<file path="src/rtl/ram_arbiter.sv">
// ram_arbiter: two-requester round-robin arbiter in front of the single-port
// 64x8 rammod. Issues one command per cycle on the ram_* pins and returns
// tagged read data to whichever requester issued the read.
//
// Ports:
//   clk, rst_n                 clock, asynchronous active-low reset
//   a_req/a_we/a_addr/a_wdata  requester A command (held until a_gnt)
//   a_gnt                      A command issued this cycle (pulse)
//   a_rvalid/a_rdata           A read return (pulse / held data)
//   b_*                        same set for requester B
//   a_lock, b_lock             ownership hold (only with RAM_ARB_LOCK_EN)
//   ram_we/ram_addr/ram_din    registered command to rammod
//   ram_dout                   rammod read data (RD_LAT cycles after command)
//
// Optional feature: define RAM_ARB_LOCK_EN to add the lock inputs.
module ram_arbiter #(
  parameter int unsigned AW     = 6,
  parameter int unsigned DW     = 8,
  parameter int unsigned RD_LAT = 1
) (
  input  logic          clk,
  input  logic          rst_n,
  input  logic          a_req,
  input  logic          a_we,
  input  logic [AW-1:0] a_addr,
  input  logic [DW-1:0] a_wdata,
  output logic          a_gnt,
  output logic          a_rvalid,
  output logic [DW-1:0] a_rdata,
  input  logic          b_req,
  input  logic          b_we,
  input  logic [AW-1:0] b_addr,
  input  logic [DW-1:0] b_wdata,
  output logic          b_gnt,
  output logic          b_rvalid,
  output logic [DW-1:0] b_rdata,
`ifdef RAM_ARB_LOCK_EN
  input  logic          a_lock,
  input  logic          b_lock,
`endif
  output logic          ram_we,
  output logic [AW-1:0] ram_addr,
  output logic [DW-1:0] ram_din,
  input  logic [DW-1:0] ram_dout
);

  // Pointer names the requester favoured on a tie (the one not granted last).
  typedef enum logic {FAV_A, FAV_B} rr_e;

  rr_e           rr_q, rr_d;
  logic          a_gnt_q, a_gnt_d, b_gnt_q, b_gnt_d;
  logic          ram_we_q, ram_we_d;
  logic [AW-1:0] ram_addr_q, ram_addr_d;
  logic [DW-1:0] ram_din_q, ram_din_d;
  logic          a_rvalid_q, a_rvalid_d, b_rvalid_q, b_rvalid_d;
  logic [DW-1:0] a_rdata_q, a_rdata_d, b_rdata_q, b_rdata_d;
  // Read-tag shift register: valid bit and requester id (1 = B) per stage.
  logic [RD_LAT:0] tv_q, tv_d, tid_q, tid_d;

  logic a_elig, b_elig, grant_a, grant_b;

`ifdef RAM_ARB_LOCK_EN
  // Set once any grant has happened, so the pointer also identifies the
  // holder of the most recent grant.
  logic owned_q, owned_d;
`endif

  always_comb begin
    // A requester granted last cycle sits out one edge so a held req is
    // never issued twice.
    a_elig = a_req & ~a_gnt_q;
    b_elig = b_req & ~b_gnt_q;
`ifdef RAM_ARB_LOCK_EN
    if (owned_q && (rr_q == FAV_B) && a_lock && a_req) b_elig = 1'b0;
    if (owned_q && (rr_q == FAV_A) && b_lock && b_req) a_elig = 1'b0;
`endif
    grant_a = a_elig & (~b_elig | (rr_q == FAV_A));
    grant_b = b_elig & ~grant_a;
  end

  always_comb begin
    a_gnt_d    = grant_a;
    b_gnt_d    = grant_b;
    ram_we_d   = 1'b0;
    ram_addr_d = ram_addr_q;
    ram_din_d  = ram_din_q;
    rr_d       = rr_q;
    if (grant_a) begin
      ram_we_d   = a_we;
      ram_addr_d = a_addr;
      ram_din_d  = a_wdata;
      rr_d       = FAV_B;
    end else if (grant_b) begin
      ram_we_d   = b_we;
      ram_addr_d = b_addr;
      ram_din_d  = b_wdata;
      rr_d       = FAV_A;
    end

    tv_d     = '0;
    tid_d    = '0;
    tv_d[0]  = (grant_a & ~a_we) | (grant_b & ~b_we);
    tid_d[0] = grant_b;
    for (int unsigned i = 1; i <= RD_LAT; i++) begin
      tv_d[i]  = tv_q[i-1];
      tid_d[i] = tid_q[i-1];
    end

    // The last tag stage lines up with ram_dout for that read.
    a_rvalid_d = tv_q[RD_LAT] & ~tid_q[RD_LAT];
    b_rvalid_d = tv_q[RD_LAT] & tid_q[RD_LAT];
    a_rdata_d  = a_rvalid_d ? ram_dout : a_rdata_q;
    b_rdata_d  = b_rvalid_d ? ram_dout : b_rdata_q;
  end

`ifdef RAM_ARB_LOCK_EN
  always_comb owned_d = owned_q | grant_a | grant_b;

  always_ff @(posedge clk or negedge rst_n) begin
    if (!rst_n) owned_q <= 1'b0;
    else        owned_q <= owned_d;
  end
`endif

  always_ff @(posedge clk or negedge rst_n) begin
    if (!rst_n) begin
      rr_q       <= FAV_A;
      a_gnt_q    <= 1'b0;
      b_gnt_q    <= 1'b0;
      ram_we_q   <= 1'b0;
      ram_addr_q <= '0;
      ram_din_q  <= '0;
      a_rvalid_q <= 1'b0;
      b_rvalid_q <= 1'b0;
      a_rdata_q  <= '0;
      b_rdata_q  <= '0;
      tv_q       <= '0;
      tid_q      <= '0;
    end else begin
      rr_q       <= rr_d;
      a_gnt_q    <= a_gnt_d;
      b_gnt_q    <= b_gnt_d;
      ram_we_q   <= ram_we_d;
      ram_addr_q <= ram_addr_d;
      ram_din_q  <= ram_din_d;
      a_rvalid_q <= a_rvalid_d;
      b_rvalid_q <= b_rvalid_d;
      a_rdata_q  <= a_rdata_d;
      b_rdata_q  <= b_rdata_d;
      tv_q       <= tv_d;
      tid_q      <= tid_d;
    end
  end

  assign a_gnt    = a_gnt_q;
  assign b_gnt    = b_gnt_q;
  assign a_rvalid = a_rvalid_q;
  assign b_rvalid = b_rvalid_q;
  assign a_rdata  = a_rdata_q;
  assign b_rdata  = b_rdata_q;
  assign ram_we   = ram_we_q;
  assign ram_addr = ram_addr_q;
  assign ram_din  = ram_din_q;

endmodule

</file>
<file path="config.mk">
export PLATFORM = ihp-sg13g2
export DESIGN_NAME = ram_arbiter
export DESIGN_NICKNAME = d
export VERILOG_FILES = /design/src/rtl/ram_arbiter.sv
export SDC_FILE = /design/constraint.sdc
export NUM_CORES = 1
export LEC_CHECK = 0
export BUFFER_PORTS_ARGS = -buffer_cell sg13g2_buf_4
export CAP_MARGIN = 40
export CORE_MARGIN = 20
export CORE_UTILIZATION = 46
export CTS_BUF_LIST = sg13g2_buf_4
export CTS_CLUSTER_SIZE = 6
export DETAILED_ROUTE_END_ITERATION = 12
export PLACE_DENSITY = 0.79
export SLEW_MARGIN = 10
export SYNTH_ARGS = -nofsm -noshare
export SYNTH_HDL_FRONTEND = slang
export SYNTH_SLANG_ARGS = --single-unit
</file>
<file path="constraint.sdc">
create_clock -name clk -period 0.8 [get_ports clk]
set_input_delay 0.16 -clock clk [delete_from_list [all_inputs] [get_ports clk]]
set_output_delay 0.16 -clock clk [all_outputs]
set_load 0.02 [all_outputs]
</file>
# Word level (Yosys, flattened, before mapping)
# Cells that the tools add are included.
[op_classes] mux=8 bitwise=18 n_reduce_logical=1
[ops] operator="$mux 8" n=2
[ops] operator="$mux 6" n=2
[ops] operator="$and 1x1->1" n=8
[ops] operator="$not 1->1" n=8
[ops] operator="$mux 1" n=4
[ops] operator="$or 1x1->1" n=2
[ops] operator="$reduce_bool 2->1" n=1
[totals] register_bits=40 out_inout_bits=35

# Longest topological paths before layout
# Gate-level depths: netlist of the first run.
[depth] word_depth=9 mapped_depth=5 mapped_depth_nobuf=3

# Least setup slack after synthesis of the first run
# Ideal clock, no wire load.
[synth_path] path_type="reg-to-reg" startpoint="register, netlist name tid_q[0]" endpoint="register ram_addr_q[0], in the netlist ram_addr[0]" setup_ns=0.120 arrival_ns=0.703 t_required_ns=0.680 slack_ns=-0.023 path_stages_with_launch=6 path_buffers=2 path_cell_list="dfrbpq_1 > nand2b_1 > buf_4 > buf_2 > nand3_1 > nand3_1"
[synth_lines] item="end signal, assigned" line="144" text="ram_addr_q <= ram_addr_d;"
[synth_lines] item="end, declared" line="53" text="logic [AW-1:0] ram_addr_q, ram_addr_d;"

==> flow_summary.yaml, run 1 <==
status:
  status: "complete, but fails checks"
  failed_checks: "negative setup slack"
worst_setup_path:
  end_kind: "flop"
  cp-startpoint: "tid_q[0]$_DFF_PN0_"
  setup.worst_path.start_class: "flop"
  worstReg2RegStart: "tid_q[0]$_DFF_PN0_"
  worstPathArrival_ps: 920
  cp_data_required_time_ps: 900
  crit_fanout: 4
  critPathKind: "flop to flop"
sta:
  relSlewSlack_pct: 95.7
  drv_fanout: 0
  fin_crit_sh_pct: 102
  layout_setup_ws_ps: -14.5
  slew_violations: 0
  fmax_mhz: 1230
  hold_violations: 0
  setup_tns_ps: -19.5
  fin_skew_ps: 5.41
  min_period_ps: 814
  rsz0062_at_grt: "yes"
  setup_viol: 2
  hold_slack_ps: 124
  tightest_slew_ps: 109
clocking:
  clockRootBuffer: "buf_4"
  postCtsHoldBufs: 0
  cts_tree: "done"
  cts_made_buffers: 9
  htreeDepth: 3
  cts_buffer_depth: 2
  clock_latency_ps: 220
  cts.sink_count: 39
  path_clk_slew_ps: 40
detailed_routing:
  num_vias: 1498
  drt_first_iter_violations: 55
  wl_metal2_mm: 3.88
  drt-pass1-iter-count: 4
  wl_per_cell_um: 27.0
  ant_nets: 0
  via_per_inst: 5.51
  wl_metal4_um: 24
  wl_mm: 7.35
  metal3_length_mm: 3.45
  drc: 0
placed_design:
  io_buffers: 76
  place_inst: 253
  place_congestion: 0.576
  post-dp-hpwl_mm: 5.91
  dpl_cell_area_mm2: 0.00463
cells_and_area:
  syn_to_final_growth_pct: 53.7
  antenna_cells: 0
  final_common_cell: "buf_4"
  drive_gt1_share_pct: 44.9
  finalNonFillerCells: 272
  utilization_pct: 75.2
  fin_area_mm2: 0.00502
  nets: 309
  layout_common_cells: "86 x buf_4, 42 x nand3_1, 36 x dfrbpq_1"
synthesis:
  yosys_register_bits: 39
  yosysTopAreaCell: "dfrbpq_1"
  synth_cell_types: 17
  syn_nets: 199
  yosys_warnings: 1
  synth_top_area_share_pct: 58.5
  synth.area.top_cells: "dfrbpq_1 59%, nand3_1 12%, mux2_1 10%"
  ys_seq_area_share_pct: 58.5
  syn_avg_cell_area_um2: 20.8
  syn_area_mm2: 0.00326
  syn_inst: 157
grt:
  grt-ovfl-total: 0
  grt_max_degree: 9
  grt_pass1_wl_mm: 11.2
  antenna_found_initial: 0
  grt_pass1_vias: 1667
  gr-usage-all-layers_pct: 6.60
floorplan:
  die_w_um: 124
  nWellTaps: 0
  die_h_um: 124
  coreArea_mm2: 0.00667
  fp.dieArea_mm2: 0.0154
  io_pins: 77
  start_util_pct: 49.0
  num_rows: 21
power_and_ir_drop:
  peakVddDrop_mv: 7.15
  leakage_nw: 158
  power.density_mw_per_mm2: 1310
flow_run:
  maxCapViolCount: 0
worst_hold_path:
  min_from: "a_addr[4]"
  holdCritPathClass: "input pin to flop"
[final cells by class]
class                   instances  area (um^2)
flip-flops and latches         39         1920
repair buffers                112         1710
fillers                       264         1650
multi-input cells             100         1190
clock buffers                   9          131
clock inverters                 7         38.1
inverters                       5         27.2
[flip-flops by register name, summed over array words and instances (netlist names)]
signal	flops
a_rdata	8
b_rdata	8
ram_din	8
ram_addr	6
tid_q	2
tv_q	2
a_gnt	1
a_rvalid	1
b_rvalid	1
ram_we	1
rr_q	1
[metal layers]
metal   track usage, %  share of wire (%)
Metal2            15.9                 53
Metal3            11.1                 47
Metal4               0               0.33
Metal5               0                  0
[cell families after synthesis]
family	after synthesis	synth area share [%]
buf+inv	18	5.28
simple gates	67	20.3
compound gates	15	5.84
flops	39	58.5
mux	18	10.0
[power breakdown]
part	switching, mW	total (mW)	internal (mW)
Combinational	0.867	2.07	1.20
Sequential	0.216	3.64	3.42
Clock	0.442	0.881	0.438
Total	1.53	6.59	5.06
[synthesized netlist by cell type]
library cell,count
nand3b_1,15
mux2_1,18
buf_2,7
buf_4,3
nor2_1,4
nor2b_2,1
inv_1,5
buf_8,1
nand2_2,1
a21o_1,15
nand2b_1,1
nand3_1,42
nor2b_1,1
nand2b_2,1
buf_1,2
nand2_1,1
dfrbpq_1,39
[path summary, 6_finish.rpt]
check,endpoint,slack [ps],cells past startpoint
setup / recovery,ram_din[3]$_DFFE_PN0P_,-10,6
hold / removal,ram_addr[4]$_DFFE_PN0P_,120,3
setup reg to reg,ram_din[3]$_DFFE_PN0P_,-10,6
hold reg to reg,tv_q[1]$_DFF_PN0_,190,0
max in group asynchronous,ram_din[0]$_DFFE_PN0P_,400,3
min in group asynchronous,b_rdata[0]$_DFFE_PN0P_,150,1
[what timing repair did]
action                                  4_1_cts  5_1_grt
resized for setup                             8       15
setup buffers                                 1        2
pin swaps                                     2        7
endpoints found under the setup margin        4       17
[per-stage QoR]
stage,worst slack [ps],power [mW]
final,-14.5,6.59
after global routing,-70.9,6.90
after CTS,-17.2,6.57
after detailed placement,-30.1,5.60
after global placement,-7.51,5.56
after floorplan,19.7,4.50
[critical path: stages, from the launching register on]
cell	delay (ps)
dfrbpq_2	200
buf_8	80
buf_16	70
buf_8	70
nand3b_1	110
a21o_1	130
nand3_1	30
No activity file was read; power rests on OpenSTA's default activity.
==> run 2: changes to the inputs <==
--- a/config.mk
+++ b/config.mk
@@ -13,6 +13,7 @@
 export CTS_CLUSTER_SIZE = 6
 export DETAILED_ROUTE_END_ITERATION = 12
 export PLACE_DENSITY = 0.79
+export SKIP_LAST_GASP = 1
 export SLEW_MARGIN = 10
 export SYNTH_ARGS = -nofsm -noshare
 export SYNTH_HDL_FRONTEND = slang
==> flow_summary.yaml, run 2 (synthesis gave the netlist of run 1 again) <==
power_and_ir_drop:
  peakVddDrop_mv: 7.15
  leakage_nw: 158
  power.density_mw_per_mm2: 1310
sta:
  setup_viol: 2
  tightest_slew_ps: 109
  relSlewSlack_pct: 95.7
  fin_skew_ps: 5.41
  layout_setup_ws_ps: -13.8
  slew_violations: 0
  fin_crit_sh_pct: 102
  hold_violations: 0
  fmax_mhz: 1230
  drv_fanout: 0
  min_period_ps: 814
  rsz0062_at_grt: "yes"
  hold_slack_ps: 124
clocking:
  cts.sink_count: 39
  postCtsHoldBufs: 0
  path_clk_slew_ps: 40
  cts_made_buffers: 9
  cts_buffer_depth: 2
  cts_tree: "done"
  clockRootBuffer: "buf_4"
  clock_latency_ps: 220
  htreeDepth: 3
floorplan:
  coreArea_mm2: 0.00667
  fp.dieArea_mm2: 0.0154
  start_util_pct: 49.0
  die_w_um: 124
  io_pins: 77
  nWellTaps: 0
  num_rows: 21
  die_h_um: 124
placed_design:
  post-dp-hpwl_mm: 5.91
  place_inst: 253
  io_buffers: 76
  place_congestion: 0.576
cells_and_area:
  fillers: 264
  layout_common_cells: "86 x buf_4, 42 x nand3_1, 36 x dfrbpq_1"
  antenna_cells: 0
  final_common_cell: "buf_4"
  drive_gt1_share_pct: 44.9
  nets: 309
  utilization_pct: 75.2
  syn_to_final_growth_pct: 53.7
  finalNonFillerCells: 272
grt:
  grt-ovfl-total: 0
  grt_max_degree: 9
  antenna_found_initial: 0
  gr-usage-all-layers_pct: 6.60
  grt_pass1_vias: 1667
  grt_pass1_wl_mm: 11.2
detailed_routing:
  drt-pass1-iter-count: 4
  wl_mm: 7.34
  wl_per_cell_um: 27.0
  via_per_inst: 5.51
  ant_nets: 0
  drt_first_iter_violations: 77
  num_vias: 1500
  drc: 0
worst_setup_path:
  path_cells: "buf_8, buf_16, buf_8, nand3b_1, a21o_1, nand3_1"
  crit_fanout: 4
  setup.worst_path.start_class: "flop"
  cp_common_cell: "buf_8"
  end_kind: "flop"
  cp_slowest_cell: "dfrbpq_2"
  cpPeakStageDelay_ps: 200
  critPathKind: "flop to flop"
  worstPathArrival_ps: 920
  critPathBufInv: 3
  cp_data_required_time_ps: 900
  crit_family: "buffers and inverters"
status:
  status: "complete, but fails checks"
  failed_checks: "negative setup slack"
worst_hold_path:
  holdCritPathClass: "input pin to flop"
flow_run:
  maxCapViolCount: 0
==> run 2: cell counts in the layout (fill, tap and decap cells not counted) <==
Identical to the previous run, type by type.
==> run 2: layout make-up <==
class                           instances  area [um^2]  area share [%]
Clock buffer                            9          131            2.60
Clock inverter                          7         38.1           0.759
Inverter                                5         27.2           0.542
Multi-Input combinational cell        100         1190            23.8
Sequential cell                        39         1920            38.2
Timing Repair Buffer                  112         1710            34.1
==> run 2: worst min-delay path, stage by stage <==
cell and delay [ps]:
buf_4 60, nand3_1 30, nand3_1 60
==> run 2: where the power goes <==
group | total, mW | switching, mW | internal [mW]
logic | 2.07 | 0.865 | 1.20
registers | 3.64 | 0.216 | 3.42
clock network | 0.881 | 0.442 | 0.438
total | 6.59 | 1.52 | 5.06
==> run 2: through the flow <==
stage	cell area, um^2	setup WS (ps)	power [mW]	setup TNS (ps)
floorplan	3270	19.7	4.50	0
global placement	4630	-7.51	5.56	-41.7
detailed placement	4630	-30.1	5.60	-193
CTS	4900	-17.2	6.57	-22.4
global route	5020	-70.9	6.89	-423
finish	5020	-13.8	6.59	-18.9
==> run 2: timing repair <==
| item | CTS | global route |
|---|---|---|
| setup buffers | 1 | 2 |
| resized for setup | 8 | 15 |
| setup endpoints to repair | 4 | 17 |
| pin swaps | 0 | 7 |
==> run 2: per-layer routing <==
layer | GRT usage [%] | wire length (um) | vias to the layer above
Metal1 | - | - | 816
Metal2 | 15.9 | 3870 | 678
Metal3 | 11.1 | 3440 | 6
Metal4 | 0 | 27 | 0
Metal5 | 0 | 0 | -
==> run 2: worst paths after layout <==
kind,start,to,slack (ps),cells after the start
hold reg to reg,tv_q[0]$_DFF_PN0_,tv_q[1]$_DFF_PN0_,190,0
setup / recovery,tid_q[0]$_DFF_PN0_,ram_din[3]$_DFFE_PN0P_,-10,6
max in group asynchronous,rst_n,ram_din[0]$_DFFE_PN0P_,410,3
hold / removal,a_addr[4],ram_addr[4]$_DFFE_PN0P_,120,3
setup reg to reg,tid_q[0]$_DFF_PN0_,ram_din[3]$_DFFE_PN0P_,-10,6
min in group asynchronous,rst_n,b_rdata[0]$_DFFE_PN0P_,150,1
==> run 3: changes to the inputs <==
--- a/config.mk
+++ b/config.mk
@@ -13,6 +13,7 @@
 export CTS_CLUSTER_SIZE = 6
 export DETAILED_ROUTE_END_ITERATION = 12
 export PLACE_DENSITY = 0.79
+export SKIP_CTS_REPAIR_TIMING = 1
 export SKIP_LAST_GASP = 1
 export SLEW_MARGIN = 10
 export SYNTH_ARGS = -nofsm -noshare
==> flow_summary.yaml, run 3 (synthesis gave the netlist of run 1 again) <==
floorplan:
  start_util_pct: 49.0
  num_rows: 21
  fp.dieArea_mm2: 0.0154
  coreArea_mm2: 0.00667
  io_pins: 77
  die_w_um: 124
  nWellTaps: 0
  die_h_um: 124
grt:
  grt_max_degree: 9
  grt_pass1_wl_mm: 10.9
  antenna_found_initial: 0
  grt-ovfl-total: 0
  grt_pass1_vias: 1649
  gr-usage-all-layers_pct: 6.49
worst_setup_path:
  path_cells: "buf_8, buf_2, nand3b_1, a21o_1, nand3_1"
  crit_family: "flip-flops"
  critPathKind: "flop to flop"
  critPathBufInv: 2
  end_kind: "flop"
  cp_data_required_time_ps: 910
  cp-startpoint: "tid_q[0]$_DFF_PN0_"
  worstReg2RegStart: "tid_q[0]$_DFF_PN0_"
  reg2reg_depth: 5
  crit_fanout: 8
  worstPathArrival_ps: 950
  r2r_end: "ram_addr[3]$_DFFE_PN0P_"
  cp_slowest_cell: "dfrbpq_2"
  setup.worst_path.start_class: "flop"
  cpPeakStageDelay_ps: 210
  rrSetupSlack_ps: -40
cells_and_area:
  syn_to_final_growth_pct: 52.1
  utilization_pct: 74.4
  final_common_cell: "buf_4"
  fin_area_mm2: 0.00496
  drive_gt1_share_pct: 45.0
  layout_common_cells: "86 x buf_4, 42 x nand3_1, 36 x dfrbpq_1"
  nets: 306
  antenna_cells: 0
sta:
  layout_setup_ws_ps: -38.5
  fin_skew_ps: 5.67
  relSlewSlack_pct: 95.7
  rsz0062_at_grt: "yes"
  drv_fanout: 0
  fin_crit_sh_pct: 105
  fmax_mhz: 1190
  setup_viol: 4
  slew_violations: 0
  tightest_slew_ps: 109
  hold_violations: 0
  min_period_ps: 839
placed_design:
  io_buffers: 76
  place_congestion: 0.576
  post-dp-hpwl_mm: 5.91
  dpl_cell_area_mm2: 0.00463
power_and_ir_drop:
  leakage_nw: 160
  power.switching_mw: 1.52
  power.share.sequential_pct: 55.6
  p_int_mw: 5.03
  combinationalPowerShare_pct: 31.0
  peakVddDrop_mv: 7.14
  p_clk_share_pct: 13.5
  swShare_pct: 23.2
  power.density_mw_per_mm2: 1320
status:
  status: "complete, but fails checks"
  failed_checks: "negative setup slack"
worst_hold_path:
  holdCritPathClass: "input pin to flop"
  hold_end: "ram_din[1]$_DFFE_PN0P_"
  min_from: "a_wdata[1]"
  whs_path_depth: 3
detailed_routing:
  drt_first_iter_violations: 64
  num_vias: 1490
  wl_per_cell_um: 27.0
  drc: 0
  via_per_inst: 5.54
  ant_nets: 0
  drt-pass1-iter-count: 4
  wl_mm: 7.27
clocking:
  clockRootBuffer: "buf_4"
  path_clk_slew_ps: 40
  cts.sink_count: 39
  htreeDepth: 3
  cts_buffer_depth: 2
  clock_latency_ps: 220
  cts_made_buffers: 9
  cts_tree: "done"
flow_run:
  maxCapViolCount: 0
run 3: cell types whose count changed in the layout (fill, tap and decap cells not counted), sizes merged:
cell and delta:
buf -3
run 3: routing by layer:
layer | vias to the layer above | track usage (%) | routed length (um)
Metal5 | - | 0 | 0
Metal1 | 811 | - | -
Metal4 | 0 | 0 | 41
Metal3 | 13 | 11.1 | 3400
Metal2 | 666 | 15.4 | 3820
run 3: power groups by stage:
stage               sequential (mW)  combinational, mW  clock, mW
floorplan                      3.93              0.575          0
global placement               3.65               1.90          0
detailed placement             3.67               1.93          0
CTS                            3.64               1.94      0.913
global route                   3.69               2.16      0.998
finish                         3.64               2.03      0.882
run 3: worst register-to-register path: cells and delay by family, from the launching register on:
family	cells	stage delay, ps
AO/OA/AOI/OAI	1	140
buffers and inverters	2	190
flip-flops	1	210
AND/OR/NAND/NOR	2	190
run 3: through the flow:
step	setup TNS [ps]	power (mW)	hold slack (ps)	setup slack, ps	std cells
3_3_place_gp	-41.7	5.56	186	-7.51	253
2_1_floorplan	0	4.50	184	19.7	157
3_5_place_dp	-193	5.60	189	-30.1	253
4_1_cts	-87.3	6.49	118	-74.1	269
6_report	-56.6	6.55	125	-38.5	269
5_1_grt	-450	6.85	101	-83.1	269
run 3: worst max path at each step:
| stage | to | slack (ps) | cells past startpoint |
|---|---|---|---|
| 2_1_floorplan | ram_addr[0]$_DFFE_PN0P_ | 20 | 4 |
| 3_3_place_gp | ram_din[3]$_DFFE_PN0P_ | -8 | 6 |
| 3_5_place_dp | ram_din[7]$_DFFE_PN0P_ | -30 | 6 |
| 4_1_cts | b_gnt | -70 | 3 |
| 5_1_grt | ram_addr[3]$_DFFE_PN0P_ | -80 | 5 |
| 6_report | ram_addr[3]$_DFFE_PN0P_ | -40 | 5 |
run 3: final cells by class:
type / instances / area [um^2]
clock buffers: 9 / 131
clock inverters: 7 / 38.1
multi-input cells: 100 / 1190
inverters: 5 / 27.2
repair buffers: 109 / 1660
fillers: 271 / 1700
flip-flops and latches: 39 / 1920
